**src/rtl/spi_slave_fsm_pkg.sv**
```systemverilog
// ============================================================================
// Package : spi_pkg
// Brief   : Shared state type, RAM command codes and width defaults.
// Rev     : 1.0
// ============================================================================
`default_nettype none

package spi_pkg;

    localparam int SPI_RX_W = 10;
    localparam int SPI_TX_W = 8;

    localparam logic [1:0] CMD_WR_ADDR = 2'b00;
    localparam logic [1:0] CMD_WR_DATA = 2'b01;
    localparam logic [1:0] CMD_RD_ADDR = 2'b10;
    localparam logic [1:0] CMD_RD_DATA = 2'b11;

    typedef enum logic [2:0] {
        IDLE      = 3'd0,
        CHK_CMD   = 3'd1,
        WRITE     = 3'd2,
        READ_ADD  = 3'd3,
        READ_DATA = 3'd4
    } spi_state_t;

endpackage

`default_nettype wire

```
**src/rtl/spi_slave_fsm_if.sv**
```systemverilog
// ============================================================================
// Interface : spi_slave_fsm_if
// Brief     : SPI pins plus RAM-side word handshake for spi_slave_fsm.
// Rev       : 1.0
// ============================================================================
`default_nettype none

interface spi_slave_fsm_if
    import spi_pkg::*;
#(
    parameter int RX_W = SPI_RX_W,
    parameter int TX_W = SPI_TX_W
) ();

    logic            SS_n;
    logic            MOSI;
    logic            MISO;
    logic [RX_W-1:0] rx_data;
    logic            rx_valid;
    logic [TX_W-1:0] tx_data;
    logic            tx_valid;

    modport slave (
        input  SS_n, MOSI, tx_data, tx_valid,
        output MISO, rx_data, rx_valid
    );

    modport master (
        output SS_n, MOSI, tx_data, tx_valid,
        input  MISO, rx_data, rx_valid
    );

endinterface

`default_nettype wire

```
**src/rtl/spi_slave_fsm_piso.sv**
```systemverilog
// ============================================================================
// Module : spi_piso
// Brief  : Load/shift register putting a read byte on MISO, MSB first.
// Rev    : 1.0
// ============================================================================
`default_nettype none

module spi_piso
    import spi_pkg::*;
#(
    parameter int W = SPI_TX_W
) (
    input  wire logic         clk,
    input  wire logic         rst_n,
    input  wire logic         clear,
    input  wire logic         load,
    input  wire logic [W-1:0] load_data,
    output logic              miso,
    output logic              busy,
    output logic              last
);

    localparam int CW = $clog2(W);

    logic [W-1:0]  r_sr;
    logic [CW-1:0] r_left;
    logic          r_busy;
    logic          r_miso;

    // The MSB goes straight onto the line at load; r_left counts bits still queued.
    always_ff @(posedge clk or negedge rst_n) begin
        if (!rst_n) begin
            r_sr   <= '0;
            r_left <= '0;
            r_busy <= 1'b0;
            r_miso <= 1'b0;
        end else if (clear) begin
            r_left <= '0;
            r_busy <= 1'b0;
            r_miso <= 1'b0;
        end else if (load) begin
            r_miso <= load_data[W-1];
            r_sr   <= {load_data[W-2:0], 1'b0};
            r_left <= CW'(W - 1);
            r_busy <= 1'b1;
        end else if (r_busy) begin
            if (r_left == '0) begin
                r_miso <= 1'b0;
                r_busy <= 1'b0;
            end else begin
                r_miso <= r_sr[W-1];
                r_sr   <= {r_sr[W-2:0], 1'b0};
                r_left <= r_left - 1'b1;
            end
        end
    end

    assign miso = r_miso;
    assign busy = r_busy;
    assign last = r_busy && (r_left == '0);

endmodule

`default_nettype wire

```
**src/rtl/spi_slave_fsm.sv**
```systemverilog
// ============================================================================
// Module : spi_slave_fsm
// Brief  : SPI slave front end for the RAM; optional read timeout via
//          SPI_RD_TIMEOUT_EN.
// Rev    : 1.0
// ============================================================================
`default_nettype none

module spi_slave_fsm
    import spi_pkg::*;
#(
    parameter int RX_W       = SPI_RX_W,
    parameter int TX_W       = SPI_TX_W,
    parameter int RD_TIMEOUT = 16
) (
    input  wire logic        clk,
    input  wire logic        rst_n,
    spi_slave_fsm_if.slave   bus
);

    localparam int             CNT_W      = $clog2(RX_W);
    localparam logic [CNT_W-1:0] C_LAST_BIT = CNT_W'(RX_W - 1);

    spi_state_t       r_state, w_next;
    logic [CNT_W-1:0] r_bit_cnt;
    logic [RX_W-2:0]  r_shreg;
    logic [RX_W-1:0]  r_rx_data;
    logic             r_rx_valid;
    logic             r_frame_done;
    logic             r_wait_tx;
    logic             r_rd_addr_held;

    logic w_shift, w_capture, w_load, w_timeout;
    logic w_piso_busy, w_piso_last;

    if (RD_TIMEOUT < 1) begin : g_bad_timeout
        $error("RD_TIMEOUT must be at least 1");
    end

    always_ff @(posedge clk or negedge rst_n) begin
        if (!rst_n) r_state <= IDLE;
        else        r_state <= w_next;
    end

    always_comb begin
        w_next    = r_state;
        w_shift   = 1'b0;
        w_capture = 1'b0;
        w_load    = 1'b0;
        case (r_state)
            IDLE: begin
                if (!bus.SS_n) w_next = CHK_CMD;
            end
            CHK_CMD: begin
                if (bus.SS_n) begin
                    w_next = IDLE;
                end else begin
                    w_shift = 1'b1;
                    if (!bus.MOSI)           w_next = WRITE;
                    else if (r_rd_addr_held) w_next = READ_DATA;
                    else                     w_next = READ_ADD;
                end
            end
            default: begin
                if (bus.SS_n) begin
                    w_next = IDLE;
                end else if (!r_frame_done) begin
                    w_shift   = 1'b1;
                    w_capture = (r_bit_cnt == C_LAST_BIT);
                end else if ((r_state == READ_DATA) && r_wait_tx && bus.tx_valid) begin
                    w_load = 1'b1;
                end
            end
        endcase
    end

    // SS_n high aborts everything; the held read address survives unless the byte was already going out.
    always_ff @(posedge clk or negedge rst_n) begin
        if (!rst_n) begin
            r_bit_cnt      <= '0;
            r_shreg        <= '0;
            r_rx_data      <= '0;
            r_rx_valid     <= 1'b0;
            r_frame_done   <= 1'b0;
            r_wait_tx      <= 1'b0;
            r_rd_addr_held <= 1'b0;
        end else begin
            r_rx_valid <= 1'b0;
            if (bus.SS_n) begin
                r_bit_cnt    <= '0;
                r_frame_done <= 1'b0;
                r_wait_tx    <= 1'b0;
                if (w_piso_busy) r_rd_addr_held <= 1'b0;
            end else begin
                if (w_shift) begin
                    r_shreg   <= {r_shreg[RX_W-3:0], bus.MOSI};
                    r_bit_cnt <= r_bit_cnt + 1'b1;
                end
                if (w_capture) begin
                    r_rx_data    <= {r_shreg, bus.MOSI};
                    r_rx_valid   <= 1'b1;
                    r_frame_done <= 1'b1;
                    r_bit_cnt    <= '0;
                    r_wait_tx    <= (r_state == READ_DATA);
                    if (r_state == READ_ADD) r_rd_addr_held <= 1'b1;
                end
                if (w_load || w_timeout) r_wait_tx <= 1'b0;
                if (w_piso_last || w_timeout) r_rd_addr_held <= 1'b0;
            end
        end
    end

`ifdef SPI_RD_TIMEOUT_EN
    localparam int TO_W = $clog2(RD_TIMEOUT + 1);
    logic [TO_W-1:0] r_to_cnt;

    always_ff @(posedge clk or negedge rst_n) begin
        if (!rst_n)                        r_to_cnt <= '0;
        else if (w_capture)                r_to_cnt <= '0;
        else if (r_wait_tx && !bus.SS_n)   r_to_cnt <= r_to_cnt + 1'b1;
    end

    assign w_timeout = r_wait_tx && !bus.SS_n && !bus.tx_valid &&
                       (r_to_cnt == TO_W'(RD_TIMEOUT - 1));
`else
    assign w_timeout = 1'b0;
`endif

    spi_piso #(.W(TX_W)) u_piso (
        .clk       (clk),
        .rst_n     (rst_n),
        .clear     (bus.SS_n),
        .load      (w_load),
        .load_data (bus.tx_data),
        .miso      (bus.MISO),
        .busy      (w_piso_busy),
        .last      (w_piso_last)
    );

    assign bus.rx_data  = r_rx_data;
    assign bus.rx_valid = r_rx_valid;

endmodule

`default_nettype wire

```
**src/flat_wrapper.sv**
```systemverilog
// flat-port wrapper written by rule: the top's interface ports become plain ports
module spi_slave_fsm_flat import spi_pkg::*;
#(
    parameter int RX_W       = SPI_RX_W,
    parameter int TX_W       = SPI_TX_W,
    parameter int RD_TIMEOUT = 16
)
  (clk, rst_n, bus_SS_n, bus_MOSI, bus_tx_data, bus_tx_valid, bus_MISO, bus_rx_data, bus_rx_valid);
  spi_slave_fsm_if #(.RX_W(RX_W), .TX_W(TX_W)) bus_i ();
  input  wire logic clk;
  input  wire logic rst_n;
  input wire logic [$bits(bus_i.SS_n)-1:0] bus_SS_n;
  input wire logic [$bits(bus_i.MOSI)-1:0] bus_MOSI;
  input wire logic [$bits(bus_i.tx_data)-1:0] bus_tx_data;
  input wire logic [$bits(bus_i.tx_valid)-1:0] bus_tx_valid;
  output wire logic [$bits(bus_i.MISO)-1:0] bus_MISO;
  output wire logic [$bits(bus_i.rx_data)-1:0] bus_rx_data;
  output wire logic [$bits(bus_i.rx_valid)-1:0] bus_rx_valid;
  assign bus_i.SS_n = bus_SS_n;
  assign bus_i.MOSI = bus_MOSI;
  assign bus_i.tx_data = bus_tx_data;
  assign bus_i.tx_valid = bus_tx_valid;
  assign bus_MISO = bus_i.MISO;
  assign bus_rx_data = bus_i.rx_data;
  assign bus_rx_valid = bus_i.rx_valid;
  spi_slave_fsm #(.RX_W(RX_W), .TX_W(TX_W), .RD_TIMEOUT(RD_TIMEOUT)) u_core (.clk(clk), .rst_n(rst_n), .bus(bus_i));
endmodule
```
**config.mk**
```make
export PLATFORM = asap7
export DESIGN_NAME = spi_slave_fsm_flat
export DESIGN_NICKNAME = d
export VERILOG_FILES = /design/src/rtl/spi_slave_fsm_pkg.sv /design/src/rtl/spi_slave_fsm_if.sv /design/src/rtl/spi_slave_fsm_piso.sv /design/src/rtl/spi_slave_fsm.sv /design/src/flat_wrapper.sv
export SDC_FILE = /design/constraint.sdc
export NUM_CORES = 1
export LEC_CHECK = 0
export BUFFER_PORTS_ARGS = -buffer_cell BUFx2_ASAP7_75t_R
export CORE_MARGIN = 1
export CORE_UTILIZATION = 60
export CORNER = BC
export DETAILED_ROUTE_END_ITERATION = 8
export GPL_TIMING_DRIVEN = 0
export PLACE_DENSITY = 0.88
export SYNTH_ARGS = -nofsm -noshare
export SYNTH_HDL_FRONTEND = slang
export SYNTH_SLANG_ARGS = --single-unit
```
**constraint.sdc**
```tcl
# times in ps, capacitances in fF
create_clock -name clk -period 340 [get_ports clk]
set_input_delay 102 -clock clk [delete_from_list [all_inputs] [get_ports clk]]
set_output_delay 102 -clock clk [all_outputs]
set_load 1 [all_outputs]
```
==> results.md, run 1 <==
- Worst Path Buf+Inv: 4
- Wire length on M2: 169 µm
- Die width: 9.07 µm
- Actual slew at the worst max-slew pin: 139 ps
- GRT Total Usage: 7.76%
- Initial Util: 63.3%
- Nets: 282
- Via/cell ratio: 6.06
- Peak VDD IR: 0.00350 V
- Final hold viol count: 0
- Compound-cell area share of the yosys netlist: 18.2%
- CTS Buffer Depth: 2
- Share of cells above drive strength 1: 30.7%
- Seq/Total Area, Yosys: 53.1%
- First-pass GRT wire length: 801 µm
- Adder-Cell Fraction of Synth Area: 0%
- Synth Cell Area: 30.0 µm²
- Hold Crit Class: reg -> reg
- WL M3: 229 µm
- # DRC: 0
- Hold_sp: u_core.u_piso.r_sr[5]
- Crit end category: register
- Most common cell on crit path: BUFx6f
- Post-Route WL: 465 µm
- WHS Endpoint: u_core.u_piso.r_sr[5]
- Hold Buf Count CTS: 0
- Worst r2r src: u_core.r_frame_done
- Die area: 82.3 µm²
- Max cap viols: 0
- Relative slew slack: 56.6%
- Pwr/cell area: 10700 mW/mm²
- Post_cts resized: 0
- Final antenna-violating net count: 0
- P_leak: 18.5 nW
- GPL Wtd Cong: 0.546
- XOR/XNOR share of the synthesized area: 1.60%
- Worst r2r dst: u_core.u_piso.r_sr[2]
- Total number of vias: 1938
- Slowest cell on the critical path: OR5x1
- TritonCTS buffer count: 5
- H-Tree Level Count: 2
- CP Max Fanout: 9
- Post-synthesis cell count: 197
- Worst R2R Setup Slack: 120 ps
- Area growth syn-to-layout: 19.3%
- Worst Path Arrival: 264 ps
- CTS sink cnt: 42
- Syn Area/Cell: 0.152 µm²
- Std cell rows: 25
- Power Total: 0.000384 W
- CP required: 367 ps
- Initial DRC Count: 29
- Simple-gate share of the synthesized area: 18.8%
- Placeable Area: 47.4 µm²
- R2R depth: 8
- Ant diodes: 0
- Vias in the first global route: 1820
- Postcts setup bufs: 0
- Synth Flop Type: DFFASRHQNx1
- Port bufs: 24
- Largest net degree at the start of global routing: 43
- TritonCTS clock tree: done
- Fmax: 4210 MHz
- Cell family with the largest share of critical-path delay: buffers and inverters
- Status: complete, no violations
- Crit path kind: in -> reg
- Leading cell types in the layout, fill and taps excluded: DFFASRHQNx1 (42), TIEHIx1 (42), BUFx2 (35)
- Clock slew at the register clock pins of the worst setup and hold paths: 29 ps
- Cell Chain, Critical Path: BUFx2 > OR2x2 > OR5x1 > BUFx6f > AO21x1 > BUFx6f > INVx8 > OA211x2 > AO21x2
- Drt pass-1 iters: 3
- Number of synthesized register bits: 42
- Final HPWL DP: 342 µm
- Io pins: 25
- Hold Path Stages: 1
- Synth warnings: 1
- Sum Neg Setup Slack: 0 ps
- Startpoint Class: input pin
- Unique masters post-synth: 26
- Part of the cycle the worst path needs: 69.9%
- Largest family of logic cells by synthesized area: simple AND/OR/NAND/NOR gates
- RSZ-0062 raised after global routing: false
- Total grt overflow: 0
- Wire per inst: 1.45 µm
- Fin Clk Skew: 3.76 ps
- Slowest cell delay on critical path: 35 ps
- Slew Viols, Final: 0
- Setup Viol. Count Final: 0
- Routed wl M4: 47 µm
- Clock Latency Late Sink: 41 ps
- Die H: 9.07 µm
- Post-route minimum period: 238 ps
- Root Driver: BUFx2
- Ys async rst share: 100%
==> metrics by stage <==
stage          util, %  area (µm²)  cells  worst slack [ps]  hold slack (ps)
5_1_grt           75.5        35.8    320               101             40.1
4_1_cts           75.5        35.8    320               104             39.3
2_1_floorplan        -        31.8    238              87.8             37.2
3_5_place_dp      73.9        35.0    312              63.5             38.9
3_3_place_gp      73.9        35.0    312              64.3             38.2
6_report          75.5        35.8    320               102             39.5
==> routing by layer <==
metal	track usage, %	part of all wire (%)	up-vias
M1	-	-	745
M7	0	0	-
M6	0	0	0
M4	2.53	10	18
M2	17.0	36	1054
M3	15.6	49	121
M5	2.87	4.1	0
==> sequential cells by signal, indices dropped and copies added (netlist names) <==
register / flops
u_core.bus.rx_data: 10
u_core.r_shreg: 9
u_core.u_piso.r_sr: 7
u_core.r_bit_cnt: 4
u_core.r_state: 3
u_core.u_piso.r_left: 3
u_core.bus.rx_valid: 1
u_core.r_frame_done: 1
u_core.r_rd_addr_held: 1
u_core.r_wait_tx: 1
u_core.u_piso.busy: 1
u_core.u_piso.miso: 1
==> cell usage after synthesis (5+ instances only) <==
master / count / area, µm²
NAND2x1: 22 / 1.92
OR3x1: 5 / 0.437
INVx1: 28 / 1.22
AND2x2: 10 / 0.875
AND3x1: 9 / 0.787
AO21x1: 6 / 0.525
DFFASRHQNx1: 42 / 15.9
OA211x2: 9 / 1.05
AOI21x1: 18 / 2.10
BUFx2: 6 / 0.437
OA21x2: 14 / 1.43
==> area by class of cell <==
cell class | count | area (µm²)
buffer | 11 | 1.11
clock buffer | 6 | 0.598
clock inverter | 2 | 0.190
fill | 243 | 11.6
inverter | 29 | 1.37
multi-input combinational | 114 | 11.6
sequential | 42 | 15.9
tap | 50 | 1.46
tie | 42 | 1.84
timing repair buffer | 24 | 1.75
==> how the worst max path moves through the flow <==
| stage | start | end | slack (ps) | depth (start not counted) |
|---|---|---|---|---|
| final | bus_SS_n | u_core.u_piso.r_sr[2] | 102 | 9 |
| after global routing | bus_SS_n | u_core.u_piso.r_sr[2] | 101 | 9 |
| after CTS | bus_SS_n | u_core.u_piso.r_sr[2] | 104 | 9 |
| after detailed placement | bus_SS_n | u_core.u_piso.r_sr[2] | 63 | 9 |
| after global placement | bus_SS_n | u_core.u_piso.r_sr[2] | 64 | 9 |
| after floorplan | bus_SS_n | u_core.u_piso.r_sr[2] | 88 | 8 |
==> logic make-up (layout without fill, tap and decap cells) <==
family | Yosys count | in the layout
XOR/XNOR | 3 | 3
flip-flops | 42 | 42
buffers and inverters | 40 | 72
AND/OR/NAND/NOR | 61 | 61
AO/OA/AOI/OAI | 50 | 50
other | 1 | 42
==> where the power goes <==
part	internal, W	switching, W
sequential	0.000171	0.0000274
clock	0.0000446	0.0000650
combinational	0.0000345	0.0000417
Power figures use the tool's default switching activity.
==> run 2: changes to the inputs <==
--- a/config.mk
+++ b/config.mk
@@ -5,13 +5,14 @@
 export SDC_FILE = /design/constraint.sdc
 export NUM_CORES = 1
 export LEC_CHECK = 0
+export ABC_AREA = 1
 export BUFFER_PORTS_ARGS = -buffer_cell BUFx2_ASAP7_75t_R
 export CORE_MARGIN = 1
-export CORE_UTILIZATION = 60
+export CORE_UTILIZATION = 59
 export CORNER = BC
 export DETAILED_ROUTE_END_ITERATION = 8
 export GPL_TIMING_DRIVEN = 0
-export PLACE_DENSITY = 0.88
+export PLACE_DENSITY = 0.86
 export SYNTH_ARGS = -nofsm -noshare
 export SYNTH_HDL_FRONTEND = slang
 export SYNTH_SLANG_ARGS = --single-unit
==> constraint.sdc (replaced) <==
# times in ps, capacitances in fF
create_clock -name clk -period 240 [get_ports clk]
set_input_delay 72 -clock clk [delete_from_list [all_inputs] [get_ports clk]]
set_output_delay 72 -clock clk [all_outputs]
set_load 1 [all_outputs]
==> run 2 against run 1 <==
- count of clock-buffer cells in the layout grew 2
- register-to-register slack lost 77 ps
- worst setup slack lost 59 ps
- critical path type is now reg -> reg
==> results.md, run 2 <==
- Status: complete, no violations
- Crit end category: register
- Largest area contributor in the netlist: DFFASRHQNx1
- Die width: 9.61 µm (+5.9%)
- Sum Neg Setup Slack: 0 ps (unchanged)
- Share of cells above drive strength 1: 17.1% (-14 points)
- Synth Cell Area: 34.1 µm² (+14%)
- Die area: 92.3 µm² (+12%)
- Area growth syn-to-layout: 17.3%
- Synth top cells by count: INVx1 (53), DFFASRHQNx1 (42), NOR2x1 (37)
- Hold Buf Count CTS: 0 (unchanged)
- Port bufs: 23 (-4.2%)
- Fmax: 5080 MHz
- Largest register FFs: 10 (unchanged)
- GRT Total Usage: 7.87% (+0.11 points)
- Area of the multi-input gates: 14.8 µm² (+28%)
- Hold Crit Class: in -> reg
- Leading cell types in the layout, fill and taps excluded: INVx1 (53), DFFASRHQNx1 (42), TIEHIx1 (42)
- Critical Path Start: u_core.r_state[2]
- Most common cell in the netlist: INVx1
- Post-Route WL: 525 µm (+13%)
- Fin Clk Skew: 3.59 ps (-0.165 ps)
- Synth warnings: 1 (unchanged)
- Syn Area/Cell: 0.137 µm² (-10%)
- Hold Path Stages: 2 (+1)
- Std cell rows: 27 (+8.0%)
- Top area cells in the synthesized netlist: DFFASRHQNx1 (47%), NOR2x1 (9.5%), NAND2x1 (7.7%)
- Crit path kind: reg -> reg
- Max cap viols: 0 (unchanged)
- CP Max Fanout: 10 (+1)
- Initial Util: 61.9% (-1.4 points)
- Worst Path Arrival: 223 ps (-41 ps)
- Final hold viol count: 0 (unchanged)
- WL M3: 260 µm (+14%)
- Root Driver: BUFx2
- Total number of vias: 2176 (+12%)
- Wire per inst: 1.40 µm (-3.9%)
- Post_cts resized: 0 (unchanged)
- Drt pass-1 iters: 5 (+2)
- Final HPWL DP: 394 µm (+15%)
- Synth top area share: 46.6% (-6.4 points)
- Part of the cycle the worst path needs: 82.1%
- Ys async rst share: 100% (unchanged)
- Seq/Total Area, Yosys: 46.6% (-6.4 points)
- Post-route minimum period: 197 ps
- WHS Endpoint: u_core.r_bit_cnt[0]
- Relative slew slack: 53.8% (-2.8 points)
- Final antenna-violating net count: 0 (unchanged)
- TritonCTS buffer count: 5 (unchanged)
- Postcts setup bufs: 0 (unchanged)
- Worst r2r src: u_core.r_state[2]
- Initial DRC Count: 30 (+3.4%)
- Vias in the first global route: 2087 (+15%)
- R2R depth: 7 (-1)
- P_leak: 19.5 nW (+5.8%)
- Wire length on M2: 197 µm (+17%)
- Power Total: 0.000685 W (+78%)
- Total grt overflow: 0 (unchanged)
- Setup Viol. Count Final: 0 (unchanged)
- RSZ-0062 raised after global routing: false
- Ant diodes: 0 (unchanged)
- Clock Latency Late Sink: 40 ps (about the same)
- Hold_sp: bus_SS_n
- Die H: 9.61 µm (+5.9%)
- Unique masters post-synth: 25 (-3.8%)
- CTS Buffer Depth: 2 (unchanged)
- # DRC: 0 (unchanged)
- Commonest non-fill, non-tap cell in the layout: INVx1
- Peak VDD IR: 0.00470 V (+34%)
- Placeable Area: 55.1 µm² (+16%)
- First-pass GRT wire length: 912 µm (+14%)
- TritonCTS clock tree: done
- Slew Viols, Final: 0 (unchanged)
- Nets: 334 (+18%)
- CP required: 266 ps (-100 ps)
- Hold slack: 39.2 ps (-0.323 ps)
- Io pins: 25 (unchanged)
- Post-route cell area: 40.0 µm² (+12%)
- Synth Flop Type: DFFASRHQNx1
- GPL Wtd Cong: 0.526 (-3.5%)
- Post-Place Cell Area: 39.2 µm² (+12%)
- Fillcell total: 287 (+18%)
- Number of synthesized register bits: 42 (unchanged)
- Routed wl M4: 49 µm (+4.3%)
- Via/cell ratio: 5.79 (-4.4%)
- Startpoint Class: register
- Largest net degree at the start of global routing: 43 (unchanged)
- Post-synthesis cell count: 250 (+27%)
- H-Tree Level Count: 2 (unchanged)
- Final Util: 72.6% (-2.9 points)
- Worst r2r dst: u_core.u_piso.r_sr[5]
- Clock slew at the register clock pins of the worst setup and hold paths: 27 ps (-2 ps)
- Worst R2R Setup Slack: 43 ps (-77 ps)
- Pwr/cell area: 17100 mW/mm² (+60%)
- Seq. cell area: 15.9 µm² (unchanged)
- Actual slew at the worst max-slew pin: 148 ps (+9.06 ps)
- CTS sink cnt: 42 (unchanged)
[run 2: cell count changes in the layout (fill, tap and decap cells not counted), sizes merged, moves of 5 or more]
| cell | delta |
|---|---|
| NAND3 | +9 |
| AO21 | +16 |
| NOR2 | +35 |
| AND3 | -7 |
| OA211 | -8 |
| NAND2 | +10 |
| OR3 | -5 |
| AND2 | -6 |
| OA21 | -13 |
| OAI21 | +11 |
| INV | +25 |
[run 2: critical path, stage by stage (launching register included)]
cell,delay [ps]
DFFASRHQNx1,59
INVx1,17
NAND3x1,22
NOR2x1,19
BUFx2,32
NAND2x1,15
NAND2x1,8
AOI21x1,9
[run 2: final cells by class]
type,count,share of cell area (%)
tie cells,42,4.59
inverters,56,6.45
well taps,54,3.93
flip-flops and latches,42,39.8
repair buffers,23,4.19
clock buffers,8,2.11
multi-input cells,144,37.0
plain buffers,7,1.89
[run 2: cells by family after synthesis]
kind of cell           count (synthesis)  share of synthesized area, %
XOR/XNOR                               5                          2.35
buffers and inverters                 63                          9.78
AND/OR/NAND/NOR                       85                          24.2
flip-flops                            42                          46.6
AO/OA/AOI/OAI                         54                          16.9
other                                  1                         0.128
[run 2: per-stage QoR]
stage / std cells / setup WS [ps]
6_report: 376 / 43.0
5_1_grt: 376 / 35.8
4_1_cts: 376 / 45.2
3_5_place_dp: 368 / 28.5
3_3_place_gp: 368 / 28.9
2_1_floorplan: 291 / 44.1
[run 2: where the power goes]
| part | internal [W] | switching [W] | leakage, nW |
|---|---|---|---|
| clock | 0.0000803 | 0.0000849 | 0.641 |
| combinational | 0.0000939 | 0.000130 | 14.1 |
| sequential | 0.000255 | 0.0000397 | 4.75 |
[run 2: worst max-delay path by stage]
stage / end / slack, ps
global placement: u_core.u_piso.r_sr[1] / 29
finish: u_core.u_piso.r_sr[5] / 43
CTS: u_core.u_piso.r_sr[5] / 45
floorplan: u_core.u_piso.r_sr[1] / 44
detailed placement: u_core.u_piso.r_sr[1] / 29
global route: u_core.u_piso.r_sr[5] / 36
[run 2: metal layers]
layer / global-route usage (%) / up-vias / share of wire [%]
M1: - / 854 / -
M2: 17.5 / 1177 / 38
M3: 15.8 / 124 / 50
M4: 2.65 / 21 / 9.3
M5: 2.62 / 0 / 3.4
M6: 0 / 0 / 0
M7: 0 / - / 0
